--- src/rtl/uart_pkg.sv ---
// Shared types and parameter-legality helpers for the UART transmit/receive blocks.
package uart_pkg;

    typedef enum logic [1:0] {
        PAR_NONE = 2'b00,
        PAR_EVEN = 2'b01,
        PAR_ODD  = 2'b10
    } parity_e;

    typedef enum logic [2:0] {
        StIdle,
        StStart,
        StData,
        StParity,
        StStop
    } tx_state_e;

    function automatic bit fifo_depth_ok(input int unsigned depth);
        return (depth >= 2) && ((depth & (depth - 1)) == 0);
    endfunction

    function automatic bit framer_params_ok(input int unsigned data_bits,
                                            input int unsigned oversample,
                                            input int unsigned fifo_depth);
        return (data_bits >= 5) && (data_bits <= 9) && (oversample >= 2) &&
               fifo_depth_ok(fifo_depth);
    endfunction

endpackage

--- src/rtl/uart_sync_fifo.sv ---
// Synchronous FIFO with flop-based storage; read data is the head entry, so a word
// written in one cycle is first visible on rd_data in the next.
module uart_sync_fifo
    import uart_pkg::*;
#(
    parameter int unsigned WIDTH = 8,
    parameter int unsigned DEPTH = 8
) (
    input  logic                     clk,
    input  logic                     rst,
    input  logic                     wr_en,
    input  logic [WIDTH-1:0]         wr_data,
    output logic                     full,
    input  logic                     rd_en,
    output logic [WIDTH-1:0]         rd_data,
    output logic                     empty,
    output logic [$clog2(DEPTH):0]   level
);

    localparam int unsigned AW = $clog2(DEPTH);

    if (!fifo_depth_ok(DEPTH)) begin : g_bad_depth
        $error("uart_sync_fifo: DEPTH must be a power of two and >= 2");
    end

    logic [AW:0]      wr_ptr_q;
    logic [AW:0]      rd_ptr_q;
    logic [WIDTH-1:0] mem_q [DEPTH];
    logic             push;
    logic             pop;

    assign level   = wr_ptr_q - rd_ptr_q;
    assign empty   = (level == '0);
    assign full    = (level == (AW + 1)'(DEPTH));
    assign push    = wr_en && !full;
    assign pop     = rd_en && !empty;
    assign rd_data = mem_q[rd_ptr_q[AW-1:0]];

    always_ff @(posedge clk) begin
        if (rst) begin
            wr_ptr_q <= '0;
            rd_ptr_q <= '0;
        end else begin
            if (push) wr_ptr_q <= wr_ptr_q + (AW + 1)'(1);
            if (pop)  rd_ptr_q <= rd_ptr_q + (AW + 1)'(1);
        end
    end

    always_ff @(posedge clk) begin
        if (!rst && push) mem_q[wr_ptr_q[AW-1:0]] <= wr_data;
    end

endmodule

--- src/rtl/uart_tx_framer.sv ---
// UART transmitter: buffers host words in a FIFO and serialises them LSB-first with
// optional parity and one or two stop bits, frames back-to-back.
module uart_tx_framer
    import uart_pkg::*;
#(
    parameter int unsigned DATA_BITS  = 8,
    parameter int unsigned OVERSAMPLE = 16,
    parameter int unsigned FIFO_DEPTH = 8
) (
    input  logic                          clk,
    input  logic                          rst,
    input  logic                          tick,
    input  logic                          s_valid,
    output logic                          s_ready,
    input  logic [DATA_BITS-1:0]          s_data,
    input  logic [1:0]                    cfg_parity,
    input  logic                          cfg_two_stop,
    output logic                          tx,
    output logic                          busy,
    output logic                          frame_done,
    output logic [$clog2(FIFO_DEPTH):0]   fifo_level
);

    localparam int unsigned TickW = $clog2(2 * OVERSAMPLE);
    localparam int unsigned BitW  = $clog2(DATA_BITS);
    localparam logic [TickW-1:0] LastTick1 = TickW'(OVERSAMPLE - 1);
    localparam logic [TickW-1:0] LastTick2 = TickW'(2 * OVERSAMPLE - 1);
    localparam logic [BitW-1:0]  LastBit   = BitW'(DATA_BITS - 1);

    if (!framer_params_ok(DATA_BITS, OVERSAMPLE, FIFO_DEPTH)) begin : g_bad_params
        $error("uart_tx_framer: illegal DATA_BITS, OVERSAMPLE or FIFO_DEPTH");
    end

    tx_state_e            state_q, state_d;
    logic [TickW-1:0]     tick_cnt_q, tick_cnt_d;
    logic [BitW-1:0]      bit_cnt_q, bit_cnt_d;
    logic [DATA_BITS-1:0] shift_q, shift_d;
    logic                 par_en_q, par_en_d;
    logic                 par_bit_q, par_bit_d;
    logic                 two_stop_q, two_stop_d;
    logic                 tx_q, tx_d;
    logic                 done_q, done_d;

    logic                 fifo_full;
    logic                 fifo_empty;
    logic [DATA_BITS-1:0] fifo_rd_data;
    logic                 pop;
    logic                 start_frame;
    logic                 bit_last;

    assign s_ready = !fifo_full && !rst;

    uart_sync_fifo #(
        .WIDTH (DATA_BITS),
        .DEPTH (FIFO_DEPTH)
    ) u_fifo (
        .clk     (clk),
        .rst     (rst),
        .wr_en   (s_valid && s_ready),
        .wr_data (s_data),
        .full    (fifo_full),
        .rd_en   (pop),
        .rd_data (fifo_rd_data),
        .empty   (fifo_empty),
        .level   (fifo_level)
    );

    assign bit_last = (tick_cnt_q == LastTick1);

    always_comb begin
        state_d     = state_q;
        tick_cnt_d  = tick_cnt_q;
        bit_cnt_d   = bit_cnt_q;
        shift_d     = shift_q;
        par_en_d    = par_en_q;
        par_bit_d   = par_bit_q;
        two_stop_d  = two_stop_q;
        tx_d        = tx_q;
        done_d      = 1'b0;
        start_frame = 1'b0;

        if (tick) begin
            unique case (state_q)
                StIdle: begin
                    start_frame = !fifo_empty;
                end
                StStart: begin
                    if (bit_last) begin
                        state_d    = StData;
                        tick_cnt_d = '0;
                        bit_cnt_d  = '0;
                        tx_d       = shift_q[0];
                    end else begin
                        tick_cnt_d = tick_cnt_q + TickW'(1);
                    end
                end
                StData: begin
                    if (bit_last) begin
                        tick_cnt_d = '0;
                        if (bit_cnt_q == LastBit) begin
                            state_d = par_en_q ? StParity : StStop;
                            tx_d    = par_en_q ? par_bit_q : 1'b1;
                        end else begin
                            bit_cnt_d = bit_cnt_q + BitW'(1);
                            shift_d   = shift_q >> 1;
                            tx_d      = shift_q[1];
                        end
                    end else begin
                        tick_cnt_d = tick_cnt_q + TickW'(1);
                    end
                end
                StParity: begin
                    if (bit_last) begin
                        state_d    = StStop;
                        tick_cnt_d = '0;
                        tx_d       = 1'b1;
                    end else begin
                        tick_cnt_d = tick_cnt_q + TickW'(1);
                    end
                end
                StStop: begin
                    if (tick_cnt_q == (two_stop_q ? LastTick2 : LastTick1)) begin
                        done_d      = 1'b1;
                        tick_cnt_d  = '0;
                        start_frame = !fifo_empty;
                        if (fifo_empty) state_d = StIdle;
                    end else begin
                        tick_cnt_d = tick_cnt_q + TickW'(1);
                    end
                end
                default: begin
                    state_d = StIdle;
                    tx_d    = 1'b1;
                end
            endcase
        end

        // Frame start is shared by IDLE and the back-to-back path out of STOP.
        if (start_frame) begin
            state_d    = StStart;
            tick_cnt_d = '0;
            shift_d    = fifo_rd_data;
            par_en_d   = (cfg_parity == PAR_EVEN) || (cfg_parity == PAR_ODD);
            par_bit_d  = (^fifo_rd_data) ^ (cfg_parity == PAR_ODD);
            two_stop_d = cfg_two_stop;
            tx_d       = 1'b0;
        end
    end

    assign pop = start_frame;

    always_ff @(posedge clk) begin
        if (rst) begin
            state_q    <= StIdle;
            tick_cnt_q <= '0;
            bit_cnt_q  <= '0;
            shift_q    <= '0;
            par_en_q   <= 1'b0;
            par_bit_q  <= 1'b0;
            two_stop_q <= 1'b0;
            tx_q       <= 1'b1;
            done_q     <= 1'b0;
        end else begin
            state_q    <= state_d;
            tick_cnt_q <= tick_cnt_d;
            bit_cnt_q  <= bit_cnt_d;
            shift_q    <= shift_d;
            par_en_q   <= par_en_d;
            par_bit_q  <= par_bit_d;
            two_stop_q <= two_stop_d;
            tx_q       <= tx_d;
            done_q     <= done_d;
        end
    end

    assign tx         = tx_q;
    assign frame_done = done_q;
    assign busy       = (state_q != StIdle);

endmodule

--- config.mk ---
export PLATFORM = asap7
export DESIGN_NAME = uart_tx_framer
export DESIGN_NICKNAME = d
export VERILOG_FILES = /design/src/rtl/uart_pkg.sv /design/src/rtl/uart_sync_fifo.sv /design/src/rtl/uart_tx_framer.sv
export SDC_FILE = /design/constraint.sdc
export NUM_CORES = 1
export LEC_CHECK = 0
export BUFFER_PORTS_ARGS = -buffer_cell BUFx2_ASAP7_75t_R
export CAP_MARGIN = 20
export CORE_UTILIZATION = 55
export CORNER = TC
export DETAILED_ROUTE_END_ITERATION = 8
export PLACE_DENSITY = 0.74
export SETUP_SLACK_MARGIN = 2.0
export SLEW_MARGIN = 10
export SYNTH_ARGS = -nofsm -noshare
export SYNTH_HDL_FRONTEND = slang
export SYNTH_SLANG_ARGS = --single-unit
export TNS_END_PERCENT = 1
--- constraint.sdc ---
# times in ps, capacitances in fF
create_clock -name clk -period 480 [get_ports clk]
set_input_delay 48 -clock clk [delete_from_list [all_inputs] [get_ports clk]]
set_output_delay 48 -clock clk [all_outputs]
set_load 1 [all_outputs]
# Word-level counts from Yosys, hierarchy flattened

Memories as Yosys holds them, arrays and structs flattened. A register that Yosys moved wholly into a read port is not among the register bits.
Index checks and enable logic that the tools add are counted.

Register bits after elaboration: 32
Memory bits (writable): 64
Input bits: 15
Output and inout port bits: 8
Word-level logic and storage cells: 115
Memories kept: 1

Add/subtract/negate cells: 5
Equal/unequal tests: 26
Mux-type cells: 39
Bitwise logic cells: 4
Reductions and logical operators: 28

Memories:

| name         | depth | width | rd ports | clocked after memory_dff | wr ports | line                 | text |
|---|---|---|---|---|---|---|---|
| u_fifo.mem_q | 8     | 8     | 1        | 1                        | 1        | uart_sync_fifo.sv:28 | `logic [WIDTH-1:0] mem_q [DEPTH];` |

Operator list:

| kind                                                  | number |
|---|---|
| two-way mux 8 bit                                     | 5 |
| two-way mux 3 bit                                     | 12 |
| AND reduction 8 bit                                   | 2 |
| two-way mux 5 bit                                     | 3 |
| inequality test 3 x 2 -> 1 bit, second input constant | 5 |
| one-hot mux 3 bit (5 select lines)                    | 1 |
| two-way mux 1 bit                                     | 14 |
| inequality test 2 bit, second input constant          | 6 |
| one-hot mux 5 bit (2 select lines)                    | 1 |
| AND reduction 5 bit                                   | 2 |
| nonzero test 2 bit                                    | 5 |
| adder 4 x 1 -> 4 bit, second input constant           | 2 |
| inequality test 2 x 1 -> 1 bit, second input constant | 4 |
| parity 8 bit                                          | 1 |
| equality test 3 x 2 -> 1 bit, second input constant   | 2 |
| equality test 3 bit, second input constant            | 2 |
| one-hot mux 3 bit (2 select lines)                    | 1 |
| OR reduction 3 bit                                    | 2 |
| adder 5 x 1 -> 5 bit, second input constant           | 1 |
| equality test 5 x 4 -> 1 bit, second input constant   | 1 |
| equality test 5 bit                                   | 1 |
| logical AND 1 bit                                     | 5 |
| equality test 4 bit, second input constant            | 1 |
| zero test 4 bit                                       | 1 |
| 17 further kinds                                      | 22 |

# Longest topological paths before layout

Gate-level depths: netlist of run 1.

Depth after elaboration: 9
Mapped depth: 13
Mapped depth without buffers: 11

# Modules after synthesis

Synthesis of run 1 repeated with hierarchy kept, for this count alone.

Cells, all modules: 592
Area, all modules: 75.393 um^2

Modules (own cells, without submodules):

| module         | times used | cells each | area an instance (um^2) | seq. area each (um^2) |
|---|---|---|---|---|
| uart_sync_fifo | 1          | 427        | 54.063                  | 21.870 |
| uart_tx_framer | 1          | 165        | 21.331                  | 6.998 |

# Worst setup path after synthesis of run 1

OpenSTA, ideal clock, no wires.

Kind: reg-to-reg
Start point: register u_fifo.wr_ptr_q[0]
End point: memory u_fifo.mem_q[4][0]
Library setup time: 17.7 ps
Arrival: 425.4 ps
Data required time: 462.3 ps
Path slack: 36.9 ps
Cell stages (with the launch flop): 12
Path buffers: 2
Period minus slack after synthesis: 443.1 ps
Cells stage by stage: DFFHQNx1 -> BUFx2 -> NAND2x1 -> FAx1 -> XNOR2x1 -> XNOR2x1 -> OR3x1 -> INVx1 -> AOI211x1 -> NAND2x1 -> BUFx3 -> OA21x2

Longest elaborated chain between the ends: 9

RTL lines:

| element                                     | line                                       | text |
|---|---|---|
| from (decl)                                 | uart_sync_fifo.sv:26                       | `logic [AW:0] wr_ptr_q;` |
| from (signal assigned)                      | uart_sync_fifo.sv:44                       | `if (push) wr_ptr_q <= wr_ptr_q + (AW + 1)'(1);` |
| subtractor 4 bit (*)                        | uart_sync_fifo.sv:32                       | `assign level = wr_ptr_q - rd_ptr_q;` |
| via fifo_level[2]                           | uart_tx_framer.sv:21                       | `output logic [$clog2(FIFO_DEPTH):0] fifo_level` |
| equality test 4 bit (*)                     | uart_sync_fifo.sv:34                       | `assign full = (level == (AW + 1)'(DEPTH));` |
| zero test 1 bit (*)                         | uart_sync_fifo.sv:35, uart_tx_framer.sv:51 |  |
| logical AND 1 bit                           | uart_tx_framer.sv:51                       | `assign s_ready = !fifo_full && !rst;` |
| logical AND 1 bit                           | uart_tx_framer.sv:59                       | `.wr_en (s_valid && s_ready),` |
| logical AND 1 bit (*)                       | uart_sync_fifo.sv:35                       | `assign push = wr_en && !full;` |
| logical AND 1 bit (*)                       | uart_sync_fifo.sv:50                       | `if (!rst && push) mem_q[wr_ptr_q[AW-1:0]] <= wr_data;` |
| two-way mux 1 bit (*)                       | uart_sync_fifo.sv:50                       |  |
| two-way mux 1 bit (not written as such) (*) | uart_sync_fifo.sv:50                       |  |
| to (decl)                                   | uart_sync_fifo.sv:28                       |  |

Mark *: on every way through the listed nets, which the timed path passes. The rest lies on a longest branch.

# Worst setup path in the final report of run 1

Start point: register u_fifo.rd_ptr_q[0]
End point: memory u_fifo.mem_q[5][5]

Longest elaborated chain between the ends: 9

RTL lines:

| element                                     | line                                       | text |
|---|---|---|
| from (decl)                                 | uart_sync_fifo.sv:27                       | `logic [AW:0] rd_ptr_q;` |
| from (signal assigned)                      | uart_sync_fifo.sv:45                       | `if (pop) rd_ptr_q <= rd_ptr_q + (AW + 1)'(1);` |
| subtractor 4 bit (*)                        | uart_sync_fifo.sv:32                       |  |
| equality test 4 bit (*)                     | uart_sync_fifo.sv:34                       |  |
| zero test 1 bit (*)                         | uart_sync_fifo.sv:35, uart_tx_framer.sv:51 |  |
| logical AND 1 bit                           | uart_tx_framer.sv:51                       |  |
| logical AND 1 bit                           | uart_tx_framer.sv:59                       |  |
| logical AND 1 bit (*)                       | uart_sync_fifo.sv:35                       |  |
| logical AND 1 bit (*)                       | uart_sync_fifo.sv:50                       |  |
| two-way mux 1 bit (*)                       | uart_sync_fifo.sv:50                       |  |
| two-way mux 1 bit (not written as such) (*) | uart_sync_fifo.sv:50                       |  |

Mark *: on every way between the ends. The rest lies on a longest branch, timed or not.

==> flow_metrics.py, run 1 <==
metrics = {
    "route": {
        "wl_microns": 1330,
        "drt-vias-per-instance": 7.17,
        "dr.pass1.iters": 3,
        "route.vias.total": 4962,
        "avgRoutedWirePerCell_microns": 1.93,
        "drt-m2-wl_microns": 532,
        "detail_route.drc_violations": 0,
        "drt.antenna.violating_nets": 0,
        "m3_wirelength_microns": 665,
        "route.m4.wl_microns": 107,
        "drt-initial-drc-count": 95,
    },
    "cts": {
        "cts_made_buffers": 9,
        "clkTransAtPathRegs_ps": 32,
        "worst_skew_pair.late_latency_ps": 69,
        "cts_root_buffer": "BUFx4",
        "cts.htree.levels": 3,
        "cts_tree": "built",
        "clkSinkCount": 99,
        "clock_path_buffers": 2,
        "postCtsHoldBufs": 0,
    },
    "finish": {
        "post_layout_utilization_of_the_core_pct": 60.3,
        "layout_common_cells": "98 x DFFHQNx1, 66 x INVx1, 65 x AO21x1",
        "syn_to_final_growth_pct": 6.65,
        "multi_input_area_sq_um": 39.3,
        "finalNonFillerCells": 692,
        "fillerInstances": 688,
        "antennaDiodeCount": 0,
        "layout_commonest_cell": "DFFHQNx1",
        "drive_above_1_share_pct": 27.1,
        "seqCellArea_sq_um": 28.9,
        "fin_nets": 619,
    },
    "sta": {
        "hold_ws_ps": 8.51,
        "hold_violations": 0,
        "worstMarginPinSlew_ps": 161,
        "maxSlewHeadroom_pct": 49.6,
        "final_min_period_ps": 467,
        "final.setup_skew_ps": 6.35,
        "timing.final.setup_violations": 0,
        "rsz0062_at_grt": "yes",
        "fin_tns_setup_ps": 0,
        "fmax_mhz": 2140,
        "finalCritPeriodShare_pct": 97.4,
        "finalMaxSlewViolations": 0,
    },
    "yosys": {
        "synth_largest_area_cell": "DFFHQNx1",
        "netlist_top_cells_area": "DFFHQNx1 39%, AO21x1 7.7%, NAND2x1 7.2%",
        "syn_nets": 609,
        "netlist-cell-type-count": 34,
        "syn_avg_cell_area_sq_um": 0.125,
        "yosys_register_bits": 99,
        "synthesis.instances": 593,
        "ys_dominant_reg_cell": "DFFHQNx1",
        "synth_largest_type_area_fraction_pct": 39.0,
        "async_flop_share_pct": 0,
        "synth.yosys.seq_area_share_pct": 39.0,
        "syn_area_sq_um": 74.1,
        "yosys_warnings": 1,
    },
    "worst_hold_path": {
        "worst_hold_path_type": "in2reg",
    },
    "power_and_ir_drop": {
        "cellLeakagePower_uw": 0.0718,
        "clock_power_share_pct": 18.4,
        "worst_ir_drop_vdd_mv": 3.44,
        "p_sw_share_pct": 33.9,
        "pwr-share-seq_pct": 42.4,
        "cellInternalPower_uw": 576,
        "power.density_cell_area_nw_per_um2": 11000,
        "comb_power_share_pct": 39.3,
        "power.switching_uw": 296,
    },
    "global_routing": {
        "global_route.usage.total_pct": 9.28,
        "grt_first_pass_wirelength_microns": 2160,
        "first_global_vias": 4545,
        "grt_start_max_net_pins": 34,
        "grt_remaining_overflow": 0,
    },
    "die": {
        "dieHeight_microns": 13.6,
        "die-area_sq_um": 185,
        "placeableCoreArea_sq_um": 131,
        "die_w_microns": 13.6,
        "starting_density_of_the_core_pct": 56.5,
        "row_count": 42,
        "io-pin-count": 23,
    },
    "status": {
        "status": "finished, final reports clean",
    },
    "setup_path": {
        "critical_path_peak_fanout": 33,
        "family_with_the_most_delay_on_the_worst_path": "simple AND/OR/NAND/NOR gates",
        "timing.critical_path.from_type": "flop",
        "crit_path_max_incr_delay_ps": 71,
        "cp_data_required_time_ps": 538,
        "crit_path_end_kind": "flop",
        "worstPathCellList": "INVx1 -> NAND2x1 -> FAx1 -> XNOR2x1 -> XNOR2x1 -> OR3x1 -> INVx1 -> AOI211x1 -> BUFx6f -> NAND2x1 -> OA21x2",
        "timing.setup.critical_path_class": "reg2reg",
        "path_buf_inv": 3,
        "crit_path_top_delay_cell": "DFFHQNx1",
        "critical_path_arrival_ps": 525,
        "r2r_setup_slack_ps": 13,
    },
    "place": {
        "detailedPlacementHpwl_microns": 940,
        "total_of_buffers_placed_on_input_and_output_ports": 22,
        "gp_congestion": 0.568,
        "numPlacedInstances": 676,
    },
    "job": {
        "timing.max_cap.violations": 0,
    },
}
[worst register-to-register path: cells and delay by family (launching register included)]
kind	cells	stage delay, ps
AND/OR/NAND/NOR	3	127
buffers and inverters	3	92
AO/OA/AOI/OAI	2	82
flip-flops	1	71
XOR/XNOR	2	58
adder cells (fa/ha/maj)	1	26
[path summary, 6_finish.rpt]
kind / startpoint / end / cells after the start
worst max-delay path: u_fifo.rd_ptr_q[0] / u_fifo.mem_q[5][5] / 11
worst min-delay path: s_data[2] / u_fifo.mem_q[2][2] / 2
worst max register to register: u_fifo.rd_ptr_q[0] / u_fifo.mem_q[5][5] / 11
worst min register to register: u_fifo.mem_q[0][2] / u_fifo.mem_q[0][2] / 1
[final cells by class]
| type | instances | share of cell area (%) |
|---|---|---|
| clock buffers | 12 | 2.07 |
| clock inverters | 4 | 1.31 |
| inverters | 67 | 3.75 |
| multi-input cells | 391 | 49.7 |
| flip-flops and latches | 99 | 36.5 |
| well taps | 84 | 3.10 |
| repair buffers | 35 | 3.54 |
[state kept, by name, summed over array words and instances, names as in the netlist, named ones only]
name,count
u_fifo.mem_q,64
shift_q,8
tick_cnt_q,5
u_fifo.rd_ptr_q,4
u_fifo.wr_ptr_q,4
bit_cnt_q,3
state_q,3
frame_done,1
par_bit_q,1
par_en_q,1
two_stop_q,1
tx,1
[stage by stage]
step	total power, uW	setup slack [ps]	cell area, sq um
2_1_floorplan	686	36.9	74.1
3_3_place_gp	718	23.4	76.3
3_5_place_dp	722	6.59	76.3
4_1_cts	874	4.20	79.0
5_1_grt	902	0.728	79.0
6_report	872	12.7	79.0
[metal layers]
layer  share of wire [%]  up-vias  global-route usage [%]
M5                   2.1        0                    2.30
M7                     0        -                       0
M3                    50      229                    19.0
M1                     -     2006                       -
M4                   8.0       33                    2.44
M2                    40     2694                    21.3
M6                     0        0                       0
[Yosys cell counts (all sizes together), types with 7 or more instances]
master,number
XNOR2,11
OA21,35
AOI211,12
NOR2,39
AND3,44
INV,67
OAI21,7
NAND2,62
DFFHQN,99
AO21,65
OR3,27
BUF,36
AND2,22
OA211,33
[kinds of logic after synthesis]
group	after synthesis	synth area share, %
xor gates and xnor gates	16	3.50
DFF	99	39.0
buffers and inverters	103	8.13
and+or+nand+nor	210	25.2
adders and majority gates	1	0.275
AOI/OAI and AO/OA	164	23.9
[repair_timing]
| item | 4_1_cts | 5_1_grt |
|---|---|---|
| resized for setup | 0 | 1 |
| endpoints found under the setup margin | 0 | 12 |
| setup buffers | 0 | 0 |
[power by group through the flow]
stage / sequential [uW] / clock, uW / combinational, uW
floorplan: 377 / 0 / 309
global placement: 381 / 0 / 336
detailed placement: 381 / 0 / 341
CTS: 370 / 161 / 343
global route: 373 / 169 / 360
finish: 370 / 160 / 342
Power figures use the tool's default switching activity.
==> inputs of run 2 (changes only) <==
SYNTH_HIERARCHICAL = 1   (was unset)
SYNTH_MINIMUM_KEEP_SIZE = 0   (was unset)
==> flow_metrics.py, run 2 <==
metrics = {
    "cts": {
        "clock_path_buffers": 2,
        "clkTransAtPathRegs_ps": 30,
        "clkSinkCount": 99,
        "cts.htree.levels": 3,
        "cts_root_buffer": "BUFx4",
        "worst_skew_pair.late_latency_ps": 68,
        "cts_made_buffers": 9,
        "cts_tree": "built",
    },
    "finish": {
        "layout_common_cells": "99 x DFFHQNx1, 86 x NAND2x1, 82 x OA21x2",
        "syn_to_final_growth_pct": 6.05,
        "layout_commonest_cell": "DFFHQNx1",
        "antennaDiodeCount": 0,
        "finalNonFillerCells": 696,
        "fillerInstances": 724,
        "fin_nets": 621,
        "largest_register_ffs": 64,
        "drive_above_1_share_pct": 37.2,
    },
    "route": {
        "drt.antenna.violating_nets": 0,
        "route.m4.wl_microns": 89,
        "drt-m2-wl_microns": 550,
        "drt-vias-per-instance": 7.23,
        "drt-initial-drc-count": 99,
        "m3_wirelength_microns": 642,
        "detail_route.drc_violations": 0,
        "wl_microns": 1310,
        "avgRoutedWirePerCell_microns": 1.89,
        "top_layer_used": "M5",
        "dr.pass1.iters": 3,
        "route.vias.total": 5030,
    },
    "yosys": {
        "syn_area_sq_um": 75.4,
        "post-synth-top-count-cell": "DFFHQNx1",
        "netlist-cell-type-count": 40,
        "synth_largest_type_area_fraction_pct": 38.3,
        "async_flop_share_pct": 0,
        "yosys_register_bits": 99,
        "synth_largest_area_cell": "DFFHQNx1",
        "syn_nets": 608,
        "netlist_top_cells_area": "DFFHQNx1 38%, OA21x2 11%, NAND2x1 10%",
        "syn_avg_cell_area_sq_um": 0.127,
        "synth.cells.most_frequent": "99 x DFFHQNx1, 86 x NAND2x1, 82 x OA21x2",
        "synth.yosys.seq_area_share_pct": 38.3,
        "ys_dominant_reg_cell": "DFFHQNx1",
        "synthesis.instances": 592,
        "yosys_warnings": 33,
    },
    "sta": {
        "timing.final.setup_violations": 0,
        "final_min_period_ps": 466,
        "final.setup_skew_ps": 5.73,
        "hold_violations": 0,
        "rsz0062_at_grt": "yes",
        "worstMarginPinSlew_ps": 132,
        "finalCritPeriodShare_pct": 97.2,
        "maxSlewHeadroom_pct": 58.7,
        "fmax_mhz": 2140,
        "finalMaxSlewViolations": 0,
    },
    "power_and_ir_drop": {
        "cellLeakagePower_uw": 0.0778,
        "worst_ir_drop_vdd_mv": 3.00,
        "power.density_cell_area_nw_per_um2": 9010,
        "totalPowerFinal_uw": 721,
    },
    "die": {
        "placeableCoreArea_sq_um": 135,
        "die_w_microns": 13.7,
        "row_count": 43,
        "io-pin-count": 23,
        "dieHeight_microns": 13.7,
        "die-area_sq_um": 188,
        "starting_density_of_the_core_pct": 55.7,
    },
    "place": {
        "numPlacedInstances": 679,
        "total_of_buffers_placed_on_input_and_output_ports": 22,
        "detailedPlacementHpwl_microns": 938,
        "gp_congestion": 0.545,
    },
    "setup_path": {
        "timing.setup.critical_path_class": "reg2reg",
        "worstPathCellList": "INVx2 -> NAND2x1 -> FAx1 -> XNOR2x1 -> XNOR2x2 -> NOR3x2 -> AND2x2 -> NOR2x1 -> AND2x2 -> INVx1 -> OR3x1 -> AO21x1 -> BUFx4f -> OR3x1 -> OA21x2",
        "crit_path_max_incr_delay_ps": 62,
        "timing.critical_path.from_type": "flop",
        "critical_path_arrival_ps": 531,
        "crit_path_end_kind": "flop",
        "family_with_the_most_delay_on_the_worst_path": "simple AND/OR/NAND/NOR gates",
        "path_buf_inv": 3,
        "critical_path_peak_fanout": 16,
        "crit_path_top_delay_cell": "DFFHQNx1",
        "cp_data_required_time_ps": 545,
    },
    "status": {
        "status": "finished, final reports clean",
    },
    "global_routing": {
        "first_global_vias": 4621,
        "grt_first_pass_wirelength_microns": 2170,
        "grt_start_max_net_pins": 42,
        "grt_remaining_overflow": 0,
        "global_route.usage.total_pct": 8.75,
    },
    "job": {
        "timing.max_cap.violations": 0,
    },
    "worst_hold_path": {
        "worst_hold_path_type": "in2reg",
    },
}
[run 2: through the flow]
stage	util, %	setup slack [ps]	area [sq um]	TNS (ps)	hold slack, ps
2_1_floorplan	-	0.725	75.5	0	45.2
3_3_place_gp	57.3	16.9	77.6	0	56.9
3_5_place_dp	57.3	7.98	77.6	0	57.0
4_1_cts	59.0	5.20	79.9	0	7.53
5_1_grt	59.0	-5.50	80.0	-22.7	4.06
6_report	59.0	13.6	80.0	0	9.21
[run 2: worst reg2reg max path: stages, from the launching register on]
cell and delay (ps):
DFFHQNx1 62, INVx2 15, NAND2x1 18, FAx1 26
XNOR2x1 30, XNOR2x2 36, NOR3x2 24, AND2x2 29
NOR2x1 11, AND2x2 27, INVx1 17, OR3x1 32
AO21x1 42, BUFx4f 39, OR3x1 37, OA21x2 19
[run 2: where the power goes]
| part | leakage (uW) | total [uW] | switching [uW] | internal [uW] |
|---|---|---|---|---|
| clock network | 0.00267 | 159 | 89.6 | 69.5 |
| registers | 0.0218 | 329 | 25.1 | 303 |
| logic | 0.0534 | 233 | 99.4 | 134 |
| total | 0.0778 | 721 | 214 | 506 |
[run 2: cells by family after synthesis]
logic type      count (synthesis)  share of synthesized area (%)
compound gates                183                           26.0
buf+inv                        96                           7.87
fa+ha+maj                       1                          0.271
xor+xnor                       20                           4.29
flops                          99                           38.3
simple gates                  193                           23.3
[run 2: cell type report]
| type | count | area, sq um | share of cell area [%] |
|---|---|---|---|
| Inverter | 62 | 2.83 | 3.54 |
| Clock buffer | 11 | 1.56 | 1.95 |
| Tap cell | 86 | 2.51 | 3.14 |
| Clock inverter | 5 | 0.685 | 0.857 |
| Multi-Input combinational cell | 397 | 40.6 | 50.8 |
| Sequential cell | 99 | 28.9 | 36.1 |
| Timing Repair Buffer | 36 | 2.90 | 3.63 |
[run 2: worst paths after layout]
kind | from | end | slack (ps) | cells past startpoint
max | u_fifo/rd_ptr_q[0] | u_fifo/mem_q[3][4] | 14 | 15
min | rst | bit_cnt_q[1] | 9 | 2
max reg2reg | u_fifo/rd_ptr_q[0] | u_fifo/mem_q[3][4] | 14 | 15
min reg2reg | bit_cnt_q[2] | bit_cnt_q[2] | 56 | 1
[run 2: what timing repair did]
action / CTS / global route
endpoints found under the hold margin: 1 / 0
gates resized for setup: 0 / 2
endpoints found under the setup margin: 0 / 30
hold buffers: 1 / 0
setup buffers: 0 / 0
[run 2: metal layers]
metal  vias up  GRT usage (%)
M7           -              0
M6           0              0
M5           0           2.67
M4          29           2.04
M3         214           17.3
M2        2769           20.6
M1        2018              -
==> inputs of run 3 (changes only) <==
GPL_TIMING_DRIVEN = 0   (was unset)
==> flow_metrics.py, run 3 (same netlist as run 2, synthesis figures left out) <==
metrics = {
    "status": {
        "status": "finished, final reports clean",
    },
    "setup_path": {
        "timing.setup.critical_path_class": "reg2reg",
        "r2r.worst_path.cells": 16,
        "timing.rr.end": "u_fifo/mem_q[0][5]",
        "timing.critical_path.from_type": "flop",
        "critical_path_peak_fanout": 10,
        "r2r_setup_slack_ps": 14,
        "critical_path_arrival_ps": 523,
        "rr_startpoint": "u_fifo/wr_ptr_q[0]",
        "crit_path_end_kind": "flop",
        "cp_data_required_time_ps": 537,
    },
    "finish": {
        "largest_register_ffs": 64,
        "multi_input_area_sq_um": 40.7,
        "fillerInstances": 753,
        "drive_above_1_share_pct": 40.4,
        "fin_nets": 650,
        "layout_commonest_cell": "DFFHQNx1",
        "layout_common_cells": "99 x DFFHQNx1, 86 x NAND2x1, 82 x OA21x2",
        "post_layout_utilization_of_the_core_pct": 61.2,
        "seqCellArea_sq_um": 28.9,
        "finalNonFillerCells": 725,
        "syn_to_final_growth_pct": 9.90,
        "antennaDiodeCount": 0,
    },
    "die": {
        "starting_density_of_the_core_pct": 55.7,
        "dieHeight_microns": 13.7,
        "row_count": 43,
        "placeableCoreArea_sq_um": 135,
        "die-area_sq_um": 188,
        "io-pin-count": 23,
        "die_w_microns": 13.7,
    },
    "global_routing": {
        "grt_first_pass_wirelength_microns": 2270,
        "grt_start_max_net_pins": 18,
        "grt_remaining_overflow": 0,
        "global_route.usage.total_pct": 9.31,
        "first_global_vias": 4785,
    },
    "route": {
        "drt-m2-wl_microns": 584,
        "drt-initial-drc-count": 174,
        "route.vias.total": 5178,
        "avgRoutedWirePerCell_microns": 1.98,
        "detail_route.drc_violations": 0,
        "drt-vias-per-instance": 7.14,
        "route.m4.wl_microns": 100,
        "dr.pass1.iters": 4,
        "m3_wirelength_microns": 716,
        "drt.antenna.violating_nets": 0,
        "wl_microns": 1430,
    },
    "sta": {
        "final_min_period_ps": 466,
        "final.setup_skew_ps": 5.70,
        "hold_violations": 0,
        "worstMarginPinSlew_ps": 122,
        "maxSlewHeadroom_pct": 61.9,
        "finalMaxSlewViolations": 0,
        "rsz0062_at_grt": "yes",
        "finalCritPeriodShare_pct": 97.2,
        "timing.final.setup_violations": 0,
        "fmax_mhz": 2140,
    },
    "cts": {
        "cts_tree": "built",
        "cts.htree.levels": 3,
        "cts_root_buffer": "BUFx4",
        "cts_made_buffers": 9,
        "clock_path_buffers": 2,
        "worst_skew_pair.late_latency_ps": 69,
        "clkSinkCount": 99,
        "clkTransAtPathRegs_ps": 30,
    },
    "worst_hold_path": {
        "hold_path_startpoint": "cfg_two_stop",
        "worst_hold_path_type": "in2reg",
        "hold-path-endpoint": "two_stop_q",
        "holdPathStages": 2,
    },
    "power_and_ir_drop": {
        "power.density_cell_area_nw_per_um2": 8860,
        "cellLeakagePower_uw": 0.0835,
        "worst_ir_drop_vdd_mv": 3.78,
    },
    "place": {
        "total_of_buffers_placed_on_input_and_output_ports": 22,
        "detailedPlacementHpwl_microns": 1030,
        "numPlacedInstances": 700,
        "gp_congestion": 0.600,
    },
    "job": {
        "timing.max_cap.violations": 0,
    },
}
-- run 3: cell types whose count changed in the layout (fill, tap and decap cells not counted), sizes merged --
cell  change
INV       -1
BUF      +30
-- run 3: area by class of cell --
cell class,instances,area share (%)
Multi-Input combinational cell,397,49.1
Sequential cell,99,34.8
Buffer,32,3.87
Inverter,62,3.41
Timing Repair Buffer,33,3.04
Tap cell,86,3.03
Clock buffer,12,1.92
Clock inverter,4,0.792
-- run 3: critical path: stages (launching register included) --
cell	delay (ps)
DFFHQNx1	62
BUFx6f	29
NAND2x1	18
FAx1	25
XNOR2x1	28
XNOR2x2	36
NOR3x2	16
AND2x2	23
NOR2x1	12
AND2x2	27
AND3x1	31
AND3x1	27
INVx1	8
AO21x2	39
BUFx6f	32
NAND2x1	12
OA21x2	23
-- run 3: worst max-delay path by stage --
| stage | endpoint | cells past startpoint | slack [ps] | startpoint |
|---|---|---|---|---|
| 6_report | u_fifo/mem_q[0][5] | 16 | 14 | u_fifo/wr_ptr_q[0] |
| 5_1_grt | flop | 16 | -3 | u_fifo/wr_ptr_q[0] |
| 4_1_cts | u_fifo/mem_q[7][3] | 15 | 3 | u_fifo/wr_ptr_q[0] |
| 3_5_place_dp | u_fifo/mem_q[2][5] | 16 | -31 | u_fifo/wr_ptr_q[0] |
| 3_3_place_gp | u_fifo/rd_ptr_q[2] | 16 | -24 | u_fifo/wr_ptr_q[0] |
| 2_1_floorplan | u_fifo/mem_q[2][5] | 16 | 0.7 | u_fifo/wr_ptr_q[0] |
-- run 3: what timing repair did --
| item | 4_1_cts | 5_1_grt |
|---|---|---|
| pin swaps | 3 | 1 |
| resized for setup | 2 | 7 |
| hold endpoints to repair | 2 | 0 |
| setup buffers | 5 | 3 |
| hold buffers | 2 | 0 |
| setup endpoints to repair | 48 | 21 |
| cloned | 0 | 1 |
-- run 3: through the flow --
step	hold slack, ps	total power (uW)	worst slack (ps)	cell area, sq um	setup TNS, ps
final	8.89	734	13.6	82.9	0
after global routing	3.15	756	-3.14	82.9	-12.1
after CTS	6.53	732	2.61	82.4	0
after detailed placement	59.6	580	-30.6	79.6	-607
after global placement	56.6	578	-24.1	79.6	-365
after floorplan	45.2	549	0.725	75.5	0
-- run 3: layer usage --
metal | part of all wire (%) | vias up | GRT usage, %
M7 | 0 | - | 0
M6 | 0 | 0 | 0
M5 | 2.1 | 0 | 2.80
M4 | 7.0 | 33 | 2.14
M3 | 50 | 244 | 18.5
M2 | 41 | 2826 | 21.9
M1 | - | 2075 | -
-- run 3: power by group --
group | internal (uW) | switching (uW)
Combinational | 143 | 103
Sequential | 303 | 25.4
Clock | 68.1 | 91.4
